### src/rtl/spi_arbiter.sv
// -----------------------------------------------------------------------------
// spi_arbiter
//
// Shares one SPI master between nreq requesters using round-robin arbitration.
// A grant covers one whole transaction. The transaction runs in this order:
// packet size to the master, then the outgoing word to the master, then the
// word returned by the master, then delivery of that word to the requester.
// The master's single active-low chip select is routed onto the cs bit of the
// granted requester. Every other cs bit is held high.
//
// Ports
//   clk, reset      clock, synchronous active-high reset
//   req_val/rdy     per-requester transaction handshake (nreq bits each)
//   req_msg         flattened outgoing words; requester i at [i*nbits +: nbits]
//   req_size        flattened packet sizes;   requester i at [i*SW +: SW]
//   resp_val/rdy    per-requester response handshake
//   resp_msg        returned word, shared by all requesters
//   spi_size_*      packet size channel to the master
//   spi_recv_*      outgoing word channel to the master
//   spi_send_*      returned word channel from the master
//   spi_cs          master chip select (active low)
//   cs              per-device chip selects (active low)
// -----------------------------------------------------------------------------
module spi_arbiter #(
    parameter int unsigned nbits = 34,
    parameter int unsigned nreq  = 2
) (
    input  logic                                   clk,
    input  logic                                   reset,

    input  logic [nreq-1:0]                        req_val,
    output logic [nreq-1:0]                        req_rdy,
    input  logic [nreq*nbits-1:0]                  req_msg,
    input  logic [nreq*($clog2(nbits)+1)-1:0]      req_size,

    output logic [nreq-1:0]                        resp_val,
    input  logic [nreq-1:0]                        resp_rdy,
    output logic [nbits-1:0]                       resp_msg,

    output logic                                   spi_size_val,
    input  logic                                   spi_size_rdy,
    output logic [$clog2(nbits):0]                 spi_size_msg,

    output logic                                   spi_recv_val,
    input  logic                                   spi_recv_rdy,
    output logic [nbits-1:0]                       spi_recv_msg,

    input  logic                                   spi_send_val,
    output logic                                   spi_send_rdy,
    input  logic [nbits-1:0]                       spi_send_msg,

    input  logic                                   spi_cs,
    output logic [nreq-1:0]                        cs
);

    localparam int unsigned SW = $clog2(nbits) + 1;
    localparam int unsigned PW = $clog2(nreq);

    localparam logic [SW-1:0] SIZE_MAX = SW'(nbits);
    localparam logic [PW-1:0] LAST_REQ = PW'(nreq - 1);
    localparam logic [PW:0]   NREQ_W   = (PW + 1)'(nreq);

    typedef enum logic [2:0] {
        IDLE,
        SIZE,
        XFER,
        WAIT,
        RESP
    } state_t;

    state_t           state_q, state_d;
    logic [PW-1:0]    ptr_q,   ptr_d;
    logic [PW-1:0]    grant_q, grant_d;
    logic [nbits-1:0] msg_q,   msg_d;
    logic [nbits-1:0] resp_q,  resp_d;
    logic [SW-1:0]    size_q,  size_d;

    logic             win_valid;
    logic [PW-1:0]    win_idx;
    logic [PW:0]      cand;

    // A size of zero, or one wider than the word, means a full word.
    function automatic logic [SW-1:0] clamp_size(input logic [SW-1:0] s);
        if ((s == '0) || (s > SIZE_MAX)) begin
            return SIZE_MAX;
        end
        return s;
    endfunction

    // Round-robin search starting at ptr_q. The candidate sum has one extra bit
    // so that the wrap is a single subtraction, even when nreq is not a power of two.
    always_comb begin
        win_valid = 1'b0;
        win_idx   = '0;
        cand      = '0;
        for (int unsigned k = 0; k < nreq; k++) begin
            cand = {1'b0, ptr_q} + (PW + 1)'(k);
            if (cand >= NREQ_W) begin
                cand = cand - NREQ_W;
            end
            if (!win_valid && req_val[cand[PW-1:0]]) begin
                win_valid = 1'b1;
                win_idx   = cand[PW-1:0];
            end
        end
    end

    // Next-state and output logic
    always_comb begin
        state_d      = state_q;
        ptr_d        = ptr_q;
        grant_d      = grant_q;
        msg_d        = msg_q;
        resp_d       = resp_q;
        size_d       = size_q;

        req_rdy      = '0;
        resp_val     = '0;
        spi_size_val = 1'b0;
        spi_recv_val = 1'b0;
        spi_send_rdy = 1'b0;
        cs           = '1;

        if (state_q != IDLE) begin
            cs[grant_q] = spi_cs;
        end

        unique case (state_q)
            IDLE: begin
                // The winner has req_val high by construction, so offering
                // rdy to it always fires.
                if (win_valid && !reset) begin
                    req_rdy[win_idx] = 1'b1;
                    state_d          = SIZE;
                    grant_d          = win_idx;
                    msg_d            = req_msg[win_idx*nbits +: nbits];
                    size_d           = clamp_size(req_size[win_idx*SW +: SW]);
                end
            end

            SIZE: begin
                spi_size_val = 1'b1;
                if (spi_size_rdy) begin
                    state_d = XFER;
                end
            end

            XFER: begin
                spi_recv_val = 1'b1;
                if (spi_recv_rdy) begin
                    state_d = WAIT;
                end
            end

            WAIT: begin
                spi_send_rdy = 1'b1;
                if (spi_send_val) begin
                    resp_d  = spi_send_msg;
                    state_d = RESP;
                end
            end

            RESP: begin
                resp_val[grant_q] = 1'b1;
                if (resp_rdy[grant_q]) begin
                    state_d = IDLE;
                    ptr_d   = (grant_q == LAST_REQ) ? '0 : grant_q + PW'(1);
                end
            end

            default: begin
                state_d = IDLE;
            end
        endcase
    end

    always_ff @(posedge clk) begin
        if (reset) begin
            state_q <= IDLE;
            ptr_q   <= '0;
            grant_q <= '0;
            msg_q   <= '0;
            resp_q  <= '0;
            size_q  <= '0;
        end else begin
            state_q <= state_d;
            ptr_q   <= ptr_d;
            grant_q <= grant_d;
            msg_q   <= msg_d;
            resp_q  <= resp_d;
            size_q  <= size_d;
        end
    end

    assign spi_size_msg = size_q;
    assign spi_recv_msg = msg_q;
    assign resp_msg     = resp_q;

endmodule

### config.mk
export PLATFORM = ihp-sg13g2
export DESIGN_NAME = spi_arbiter
export DESIGN_NICKNAME = d
export VERILOG_FILES = /design/src/rtl/spi_arbiter.sv
export SDC_FILE = /design/constraint.sdc
export NUM_CORES = 1
export LEC_CHECK = 0
export BUFFER_PORTS_ARGS = -buffer_cell sg13g2_buf_1
export CAP_MARGIN = 15
export CORE_MARGIN = 20
export CORE_UTILIZATION = 40
export CTS_CLUSTER_DIAMETER = 120
export DETAILED_ROUTE_END_ITERATION = 12
export HOLD_SLACK_MARGIN = 0.12
export PLACE_DENSITY = 0.74
export SLEW_MARGIN = 10
export SYNTH_ARGS = -nofsm -noshare
export SYNTH_HDL_FRONTEND = slang
export SYNTH_SLANG_ARGS = --single-unit
### constraint.sdc
create_clock -name clk -period 1.6 [get_ports clk]
set_clock_uncertainty 0.15 [all_clocks]
set_input_delay 0.16 -clock clk [delete_from_list [all_inputs] [get_ports clk]]
set_output_delay 0.16 -clock clk [all_outputs]
set_load 0.02 [all_outputs]
-- Word-level counts from Yosys, hierarchy flattened
Index checks and enable logic that the tools add are counted.
- multipliers: 2
- divide/modulo/power cells: 0
- eq/ne operators: 9
- bitwise gates (word level): 2
- shifts and indexed selects: 2
- multiplexer cells: 35
- $lt $le $gt $ge: 9
- add/sub/neg operators: 4
- reduce and logical (&&, ||, !) cells: 14
- operators with widths (kind ; number):
    68-bit by 8-bit indexed part select with 34-bit output ; 1
    1-bit two-way mux ; 21
    3-bit two-way mux ; 5
    3-bit one-hot mux with 5 select lines ; 1
    7-bit two-way mux ; 2
    14-bit by 5-bit indexed part select with 7-bit output ; 1
    2-bit != test (second input constant) ; 5
    1-bit by 2-bit < comparator with 1-bit output (second input constant) ; 4
    2-bit two-way mux ; 4
    7-bit by 6-bit > comparator with 1-bit output (second input constant) ; 1
    7-bit zero test ; 1
    3-bit by 2-bit equality test with 1-bit output (second input constant) ; 2
    1-bit by 5-bit multiplier with 6-bit output (second input constant) ; 1
    2-bit AND reduction ; 3
    5-bit AND reduction ; 1
    1-bit logical AND ; 4
    1-bit by 3-bit multiplier with 4-bit output (second input constant) ; 1
    3-bit by 1-bit equality test with 1-bit output (second input constant) ; 1
    3-bit equality test (second input constant) ; 1
    3-bit zero test ; 1
    3-bit nonzero test ; 1
    1-bit by 1-bit adder with 2-bit output (second input constant) ; 1
    1-bit demux with 1-bit select ; 2
    1-bit greater-or-equal comparator (second input constant) ; 2
    8 further kinds ; 10
- flip-flop bits (word level): 80
- bits in latches: 0
- bits in writable memories: 0
- memories kept: 0
- input port bits: 126
- memory bits (read-only): 0

-- Depth between registers and ports, before layout
Gate-level depths: netlist of run 1.
- depth after elaboration: 16
- gate-level depth with buffers: 7

-- Least setup slack after synthesis of run 1
Ideal clock, no wire load.
- path type: reg2out
- start: register state_q[1]
- end: output port req_rdy[1]
- cell stages (with the launch flop): 7
- setup slack: 477 ps
- path buffers: 2
- required time: 1290 ps
- data arrival time: 813 ps
- cell sequence: dfrbpq_1 nor3_2 nor2b_1 buf_1 buf_2 nand2_1 inv_1
- word-level cells in the longest chain between the ends: 2
- RTL lines (what ; RTL line ; RTL):
    from (decl) ; 71 ; state_t state_q, state_d;
    from (signal assigned) ; 186 ; state_q <= state_d;
    3-bit zero test ; 128 ; unique case (state_q)
    2-bit two-way mux ; 128 ;
    to (decl) ; 32 ; output logic [nreq-1:0] req_rdy,
No other way between the ends.

-- Worst setup path after layout of run 1
- start: input port req_val[0]
- end: register msg_q[17], in the netlist spi_recv_msg[17]
- word-level cells in the longest chain between the ends: 8
- elaborated cells between the ends (all ways): 14
- RTL lines (what ; RTL line ; RTL):
    from (decl) ; 31 ; input logic [nreq-1:0] req_val,
    1-bit two-way mux (not written as such) (2 in a row) ; 101 ; if (!win_valid && req_val[cand[PW-1:0]]) begin
    1-bit two-way mux ; 101 ;
    1-bit zero test ; 101 ;
    1-bit logical AND ; 101 ;
    1-bit two-way mux ; 101 ;
    1-bit by 5-bit multiplier with 6-bit output or 1-bit logical AND (tied branches) ; 136, 132 ;
    68-bit by 8-bit indexed part select with 34-bit output or 2-bit AND reduction (tied branches) ; - ;
    to (signal assigned) ; 189 ; msg_q <= msg_d;
    to (decl) ; 74 ; logic [nbits-1:0] msg_q, msg_d;
Parallel ways exist; a longest one is shown, timed or not. The select of a mux whose other input is x is not followed.
A chain may end at the register's enable or synchronous reset.

==> results of run 1 <==
[path summary, 6_finish.rpt]
kind | end | cells after the start | from
max | spi_recv_msg[17] | 9 | req_val[0]
min | resp_msg[19] | 2 | resp_msg[19]
max reg2reg | spi_recv_msg[17] | 8 | ptr_q
min reg2reg | resp_msg[19] | 2 | resp_msg[19]
[sequential cells by signal (all words and copies together), names as in the netlist]
name	flops
resp_msg	34
grant_q	1
spi_recv_msg	34
spi_size_msg	6
state_q	3
ptr_q	1
[cells by family (layout without fill, tap and decap cells)]
| family | after synthesis | after routing | share of synthesized area, % |
|---|---|---|---|
| multiplexers | 40 | 40 | 10.2 |
| AO/OA/AOI/OAI | 51 | 51 | 6.59 |
| buffers and inverters | 36 | 426 | 5.88 |
| flip-flops | 79 | 79 | 52.9 |
| AND/OR/NAND/NOR | 225 | 225 | 24.2 |
| other | 2 | 80 | 0.198 |
[layer usage]
| metal | vias to the layer above | GRT usage (%) |
|---|---|---|
| Metal1 | 2366 | - |
| Metal2 | 2193 | 27.9 |
| Metal3 | 182 | 15.1 |
| Metal4 | 2 | 1.21 |
| Metal5 | - | 0 |
[worst reg2reg max path: stages (launching register included)]
cell and delay [ns]:
dfrbpq_2 0.19, nand2b_2 0.10, and2_2 0.14, buf_8 0.10, buf_2 0.09, mux2_1 0.17, dlygate4sd3_1 0.38, nor2_1 0.06
nor3_1 0.04
[synth_stat cells]
library cell / count / area [um2]
nand2_1: 85 / 617
dfrbpq_1: 79 / 3870
nor2_1: 76 / 552
nor3_1: 42 / 381
a21oi_1: 40 / 363
mux2_1: 37 / 671
buf_2: 13 / 118
buf_1: 10 / 72.6
buf_8: 7 / 165
nand3_1: 6 / 54.4
o21ai_1: 6 / 54.4
inv_1: 4 / 21.8
and2_1: 3 / 27.2
nand2b_1: 3 / 27.2
a221oi_1: 2 / 29.0
a22oi_1: 2 / 21.7
mux2_2: 2 / 39.9
nor2b_1: 2 / 18.1
or2_1: 2 / 18.1
a21oi_2: 1 / 14.5
and2_2: 1 / 10.9
buf_16: 1 / 45.4
inv_2: 1 / 7.26
mux4_1: 1 / 38.1
nand2b_2: 1 / 14.5
nand3b_1: 1 / 12.7
nor2_2: 1 / 10.9
nor3_2: 1 / 16.3
nor4_1: 1 / 10.9
tiehi: 1 / 7.26
tielo: 1 / 7.26
[where the power goes]
group	switching, W	total (W)	internal [W]
clock	0.000508	0.00126	0.000754
sequential	0.0000404	0.00285	0.00280
combinational	0.000363	0.000776	0.000412
total	0.000912	0.00488	0.00397
[cell type report]
type	instances	area (um2)	area share, %
clock buffer	17	392	3.22
sequential	79	3880	31.8
inverter	5	30.8	0.253
timing repair buffer	403	4270	35.1
clock inverter	1	5.44	0.0447
multi-input combinational	316	3020	24.8
tie	80	581	4.77
[per-stage QoR]
step | power (W) | area (um2) | TNS [ns]
detailed placement | 0.00339 | 9380 | 0
CTS | 0.00488 | 12100 | 0
floorplan | 0.00318 | 7880 | 0
finish | 0.00488 | 12200 | 0
global route | 0.00506 | 12200 | -0.000629
global placement | 0.00337 | 9380 | 0
[timing repair]
item | CTS | global route
gates resized for setup | 1 | 15
endpoints found under the hold margin | 78 | 0
hold buffers | 140 | 0
setup buffers | 2 | 10
setup endpoints to repair | 1 | 17
pin swaps | 1 | 6
==> reports/metrics.cfg, run 1 <==
[run_status]
status = finished, violations left
violations = max-fanout violations

[die]
die-width_um = 175
pin_count = 210
dieArea_um2 = 30700
row_count = 35
n_tap_cell = 0
start_util_pct = 41.0
fp.coreArea_um2 = 17800
die_y_um = 175

[route]
wl_metal2_um = 12700
route.metal4.wl_um = 1600
metal3_length_um = 10100
highest_layer = Metal5
ant_nets = 0
drc = 0
drt_iter0_drc = 347
wl_per_cell_um = 27.2
wirelength_um = 24500
firstDrtPassIters = 4
viasPerCell = 5.26
vias = 4743

[place]
place_congestion = 0.629
pre_cts_slack_ns = 0.147
portBuffers = 208
post-dp-hpwl_um = 15900
placed_cells = 733

[final_layout]
nFillCells = 815
drive_above_1_share_pct = 5.55
fin_nets = 1028
areaGrowthSynthToFinish_pct = 66.4
mostFrequentLayoutCell = buf_1
num_antenna_cells = 0
layout_common_cells = 248 x buf_1, 139 x dlygate4sd3_1, 84 x nand2_1
fin_cells = 901
utilization_pct = 68.2

[synthesis]
ys.warnings.count = 1
synthCells = 433
avgSynthCellArea_um2 = 16.9
ys_seq_elements = 79
yosysSeqAreaShare_pct = 52.9
syn_area_um2 = 7320
synth_cell_types = 31

[cts]
clock-sinks = 79
clkTransAtPathRegs_ns = 0.03
cts_tree = done
cts-root-buf = buf_4
clk_latency_ns = 0.33
cts_inserted_buffers = 17
htree_levels = 4
clockBufferDepth = 2

[flow_run]
cap_violations = 0

[pwr]
p_leak_nw = 457
power.density_nw_per_um2 = 401
vdd_drop_max_mv = 6.96

[grt]
grt_pass1_vias = 4813
grt-ovfl-total = 0
grt_pass1_wl_um = 35900
antenna_found_initial = 0
gr-usage-all-layers_pct = 10.6
grt_max_degree = 17

[timing]
drv_fanout = 1
fin_crit_ns = 1.58
layout_setup_ws_ns = 0.0209
setup_violations = 0
finalMaxSlewViolations = 0
worst_pin_slew_ns = 0.248
relSlewSlack_pct = 90.1
finalCritPeriodShare_pct = 98.7
hold_ws_ns = 0.144
fmaxAchievable_mhz = 633
hold_viol_final = 0

[critical_path]
path_common_cell = dlygate4sd3_1
path_buf_inv = 4
cp-end-kind = flip-flop
crit_type = primary input to flip-flop
crit_family = buffers and inverters
cp_slowest_stage_delay_ns = 0.42
path_cells = dlygate4sd3_1 > nand2b_2 > and2_2 > buf_8 > buf_2 > mux2_1 > dlygate4sd3_1 > nor2_1 > nor3_1
cp-start-kind = primary input
r2r_slack_ns = 0.04
cp_slowest_cell = dlygate4sd3_1
worstPathArrival_ns = 1.64
crit_path_max_fanout = 7
required_ns = 1.66

[min_path]
hold_path_class = flip-flop to flip-flop

Note: power is estimated with default switching activity, not from simulation.
==> inputs of run 2 (changes only) <==
- CELL_PAD_IN_SITES_DETAIL_PLACEMENT: unset -> 1
- CELL_PAD_IN_SITES_GLOBAL_PLACEMENT: unset -> 1
- CORE_UTILIZATION: 40 -> 37
- PLACE_DENSITY: 0.74 -> 0.87
==> run 2 against run 1 <==
Against the previous run:
- the run still ends with max-fanout violations unresolved
- final cell count fell by 1.3%
- sequential power barely moved
- clock-buffer cell count did not move
- first-iteration DRC count fell by 4.3%
- non-clock buffer count fell by 12
- clock power rose by 71%
- largest cell class unchanged
==> reports/metrics.cfg, run 2 (synthesis results as in run 1) <==
[pwr]
swShare_pct = 19.4  ; was 18.7%
vdd_drop_max_mv = 8.99  ; was 6.96 mV
pwr-share-clk_pct = 37.1  ; was 25.9%
power.density_nw_per_um2 = 470  ; was 401 nW/um2
combinationalPowerShare_pct = 13.9  ; was 15.9%
p_leak_nw = 413  ; was 457 nW
seqPwrFrac_pct = 49.1  ; was 58.3%
p_int_w = 0.00470  ; was 0.00397 W
power_switching_w = 0.00113  ; was 0.000912 W

[die]
n_tap_cell = 0  ; unchanged
row_count = 36  ; was 35
start_util_pct = 38.4  ; was 41.0%
die_y_um = 181  ; was 175 um
fp.coreArea_um2 = 19100  ; was 17,800 um2
dieArea_um2 = 32600  ; was 30,700 um2
pin_count = 210  ; unchanged
die-width_um = 181  ; was 175 um

[timing]
fin_crit_ns = 1.55  ; was 1.58 ns
fmaxAchievable_mhz = 644  ; was 633 MHz
drv_fanout = 1  ; unchanged
tns_ns = 0  ; unchanged
worst_pin_slew_ns = 0.232  ; was 0.248 ns
finalMaxSlewViolations = 0  ; unchanged
finalCritPeriodShare_pct = 97.0  ; was 98.7%
hold_viol_final = 0  ; unchanged
setup_violations = 0  ; unchanged
relSlewSlack_pct = 90.8  ; was 90.1%

[route]
firstDrtPassIters = 5  ; was 4
wirelength_um = 30500  ; was 24,500 um
route.metal4.wl_um = 2050  ; was 1600 um
vias = 4955  ; was 4,743
metal3_length_um = 11900  ; was 10,100 um
highest_layer = Metal4  ; was Metal5
viasPerCell = 5.57  ; was 5.26
drt_iter0_drc = 332  ; was 347
wl_metal2_um = 16600  ; was 12,700 um
ant_nets = 0  ; unchanged
wl_per_cell_um = 34.3  ; was 27.2 um
drc = 0  ; unchanged

[min_path]
hold_path_class = flip-flop to flip-flop  ; unchanged
worstHoldPathCells = 2  ; unchanged
holdCritStartpoint = resp_msg[0]  ; was resp_msg[19]

[run_status]
violations = max-fanout violations  ; unchanged
status = finished, violations left  ; unchanged

[final_layout]
mostFrequentLayoutCell = buf_1  ; unchanged
areaGrowthSynthToFinish_pct = 69.4  ; was 66.4%
utilization_pct = 65.0  ; was 68.2%
fin_nets = 1016  ; was 1,028
num_antenna_cells = 0  ; unchanged
final_cell_area_um2 = 12400  ; was 12,200 um2
layout_common_cells = 247 x buf_1, 131 x dlygate4sd3_1, 83 x nand2_1  ; was 248 x buf_1, 139 x dlygate4sd3_1, 84 x nand2_1
drive_above_1_share_pct = 5.40  ; was 5.55%

[critical_path]
crit_family = buffers and inverters  ; unchanged
worstReg2RegStart = ptr_q  ; unchanged
crit_cells = 7  ; was 9
cp_slowest_stage_delay_ns = 0.39  ; was 0.42 ns
reg2regPathDepth = 7  ; was 8
crit_start = ptr_q  ; was req_val[0]
cp_slowest_cell = dlygate4sd3_1  ; unchanged
cp-start-kind = flip-flop  ; was primary input
crit_type = flip-flop to flip-flop  ; was primary input to flip-flop
path_cells = nand2b_2 > and2_2 > buf_8 > mux2_1 > nor2_1 > dlygate4sd3_1 > nor3_1  ; was dlygate4sd3_1 > nand2b_2 > and2_2 > buf_8 > buf_2 > mux2_1 > dlygate4sd3_1 > nor2_1 > nor3_1
worstPathArrival_ns = 1.57  ; was 1.64 ns
crit_path_max_fanout = 7  ; unchanged
required_ns = 1.62  ; was 1.66 ns
path_buf_inv = 2  ; was 4
cp-end-kind = flip-flop  ; unchanged

[place]
place_congestion = 0.623  ; was 0.629
portBuffers = 208  ; unchanged
post-dp-hpwl_um = 17300  ; was 15,900 um
place_area_um2 = 9340  ; was 9380 um2

[cts]
htree_levels = 4  ; unchanged
clock-sinks = 79  ; unchanged
cts_inserted_buffers = 17  ; unchanged
clockBufferDepth = 2  ; unchanged
cts_tree = done  ; unchanged
cts-root-buf = buf_8  ; was buf_4
clk_latency_ns = 0.29  ; was 0.33 ns
clkTransAtPathRegs_ns = 0.03  ; about the same

[flow_run]
cap_violations = 0  ; unchanged

[grt]
grt_pass1_wl_um = 42800  ; was 35,900 um
grt_pass1_vias = 5156  ; was 4,813
grt-ovfl-total = 0  ; unchanged
antenna_found_initial = 0  ; unchanged
gr-usage-all-layers_pct = 12.0  ; was 10.6%
grt_max_degree = 17  ; unchanged

## run 2: cell count changes in the layout (fill, tap and decap cells not counted), sizes merged
cell	before	now
dlygate4sd3	139	131
buf	281	275
dlygate4sd2	0	2
## run 2: worst paths after layout
path | endpoint | slack [ns]
worst min-delay path | resp_msg[0] | 0.15
worst max register to register | spi_recv_msg[2] | 0.05
worst max-delay path | spi_recv_msg[2] | 0.05
worst min register to register | resp_msg[0] | 0.15
## run 2: repair_timing
action / CTS / global route
gates resized for setup: 0 / 21
endpoints found under the setup margin: 0 / 19
endpoints found under the hold margin: 78 / 1
hold buffers: 134 / 1
setup buffers: 0 / 8
## run 2: per-stage QoR
stage | instances | power, W | hold WS, ns | worst slack [ns]
after floorplan | 511 | 0.00318 | 0.116 | 0.477
after global placement | 731 | 0.00337 | 0.135 | 0.224
after detailed placement | 731 | 0.00339 | 0.140 | 0.170
after CTS | 883 | 0.00574 | 0.129 | 0.00986
after global routing | 889 | 0.00599 | 0.163 | -0.00538
final | 889 | 0.00583 | 0.148 | 0.0475
## run 2: power groups by stage
stage / Combinational (W) / Sequential [W] / Clock [W]
after floorplan: 0.000268 / 0.00292 / 0
after global placement: 0.000505 / 0.00287 / 0
after detailed placement: 0.000523 / 0.00287 / 0
after CTS: 0.000721 / 0.00285 / 0.00217
after global routing: 0.000864 / 0.00287 / 0.00226
final: 0.000808 / 0.00286 / 0.00216
## run 2: area by class of cell
class | instances | area [um2]
clock buffers | 17 | 749
clock inverters | 1 | 5.44
fillers | 1278 | 6680
inverters | 5 | 29.0
multi-input cells | 316 | 3050
flip-flops and latches | 79 | 3880
tie cells | 80 | 581
repair buffers | 391 | 4110
## run 2: per-layer routing
layer	up-vias	global-route usage (%)
Metal5	-	0
Metal2	2387	32.1
Metal1	2346	-
Metal4	0	1.42
Metal3	222	16.5
## run 2: worst reg2reg max path: stages, from the launching register on
cell and delay, ns:
dfrbpq_2 0.19, nand2b_2 0.11, and2_2 0.17, buf_8 0.12, mux2_1 0.18, nor2_1 0.08
dlygate4sd3_1 0.39, nor3_1 0.04
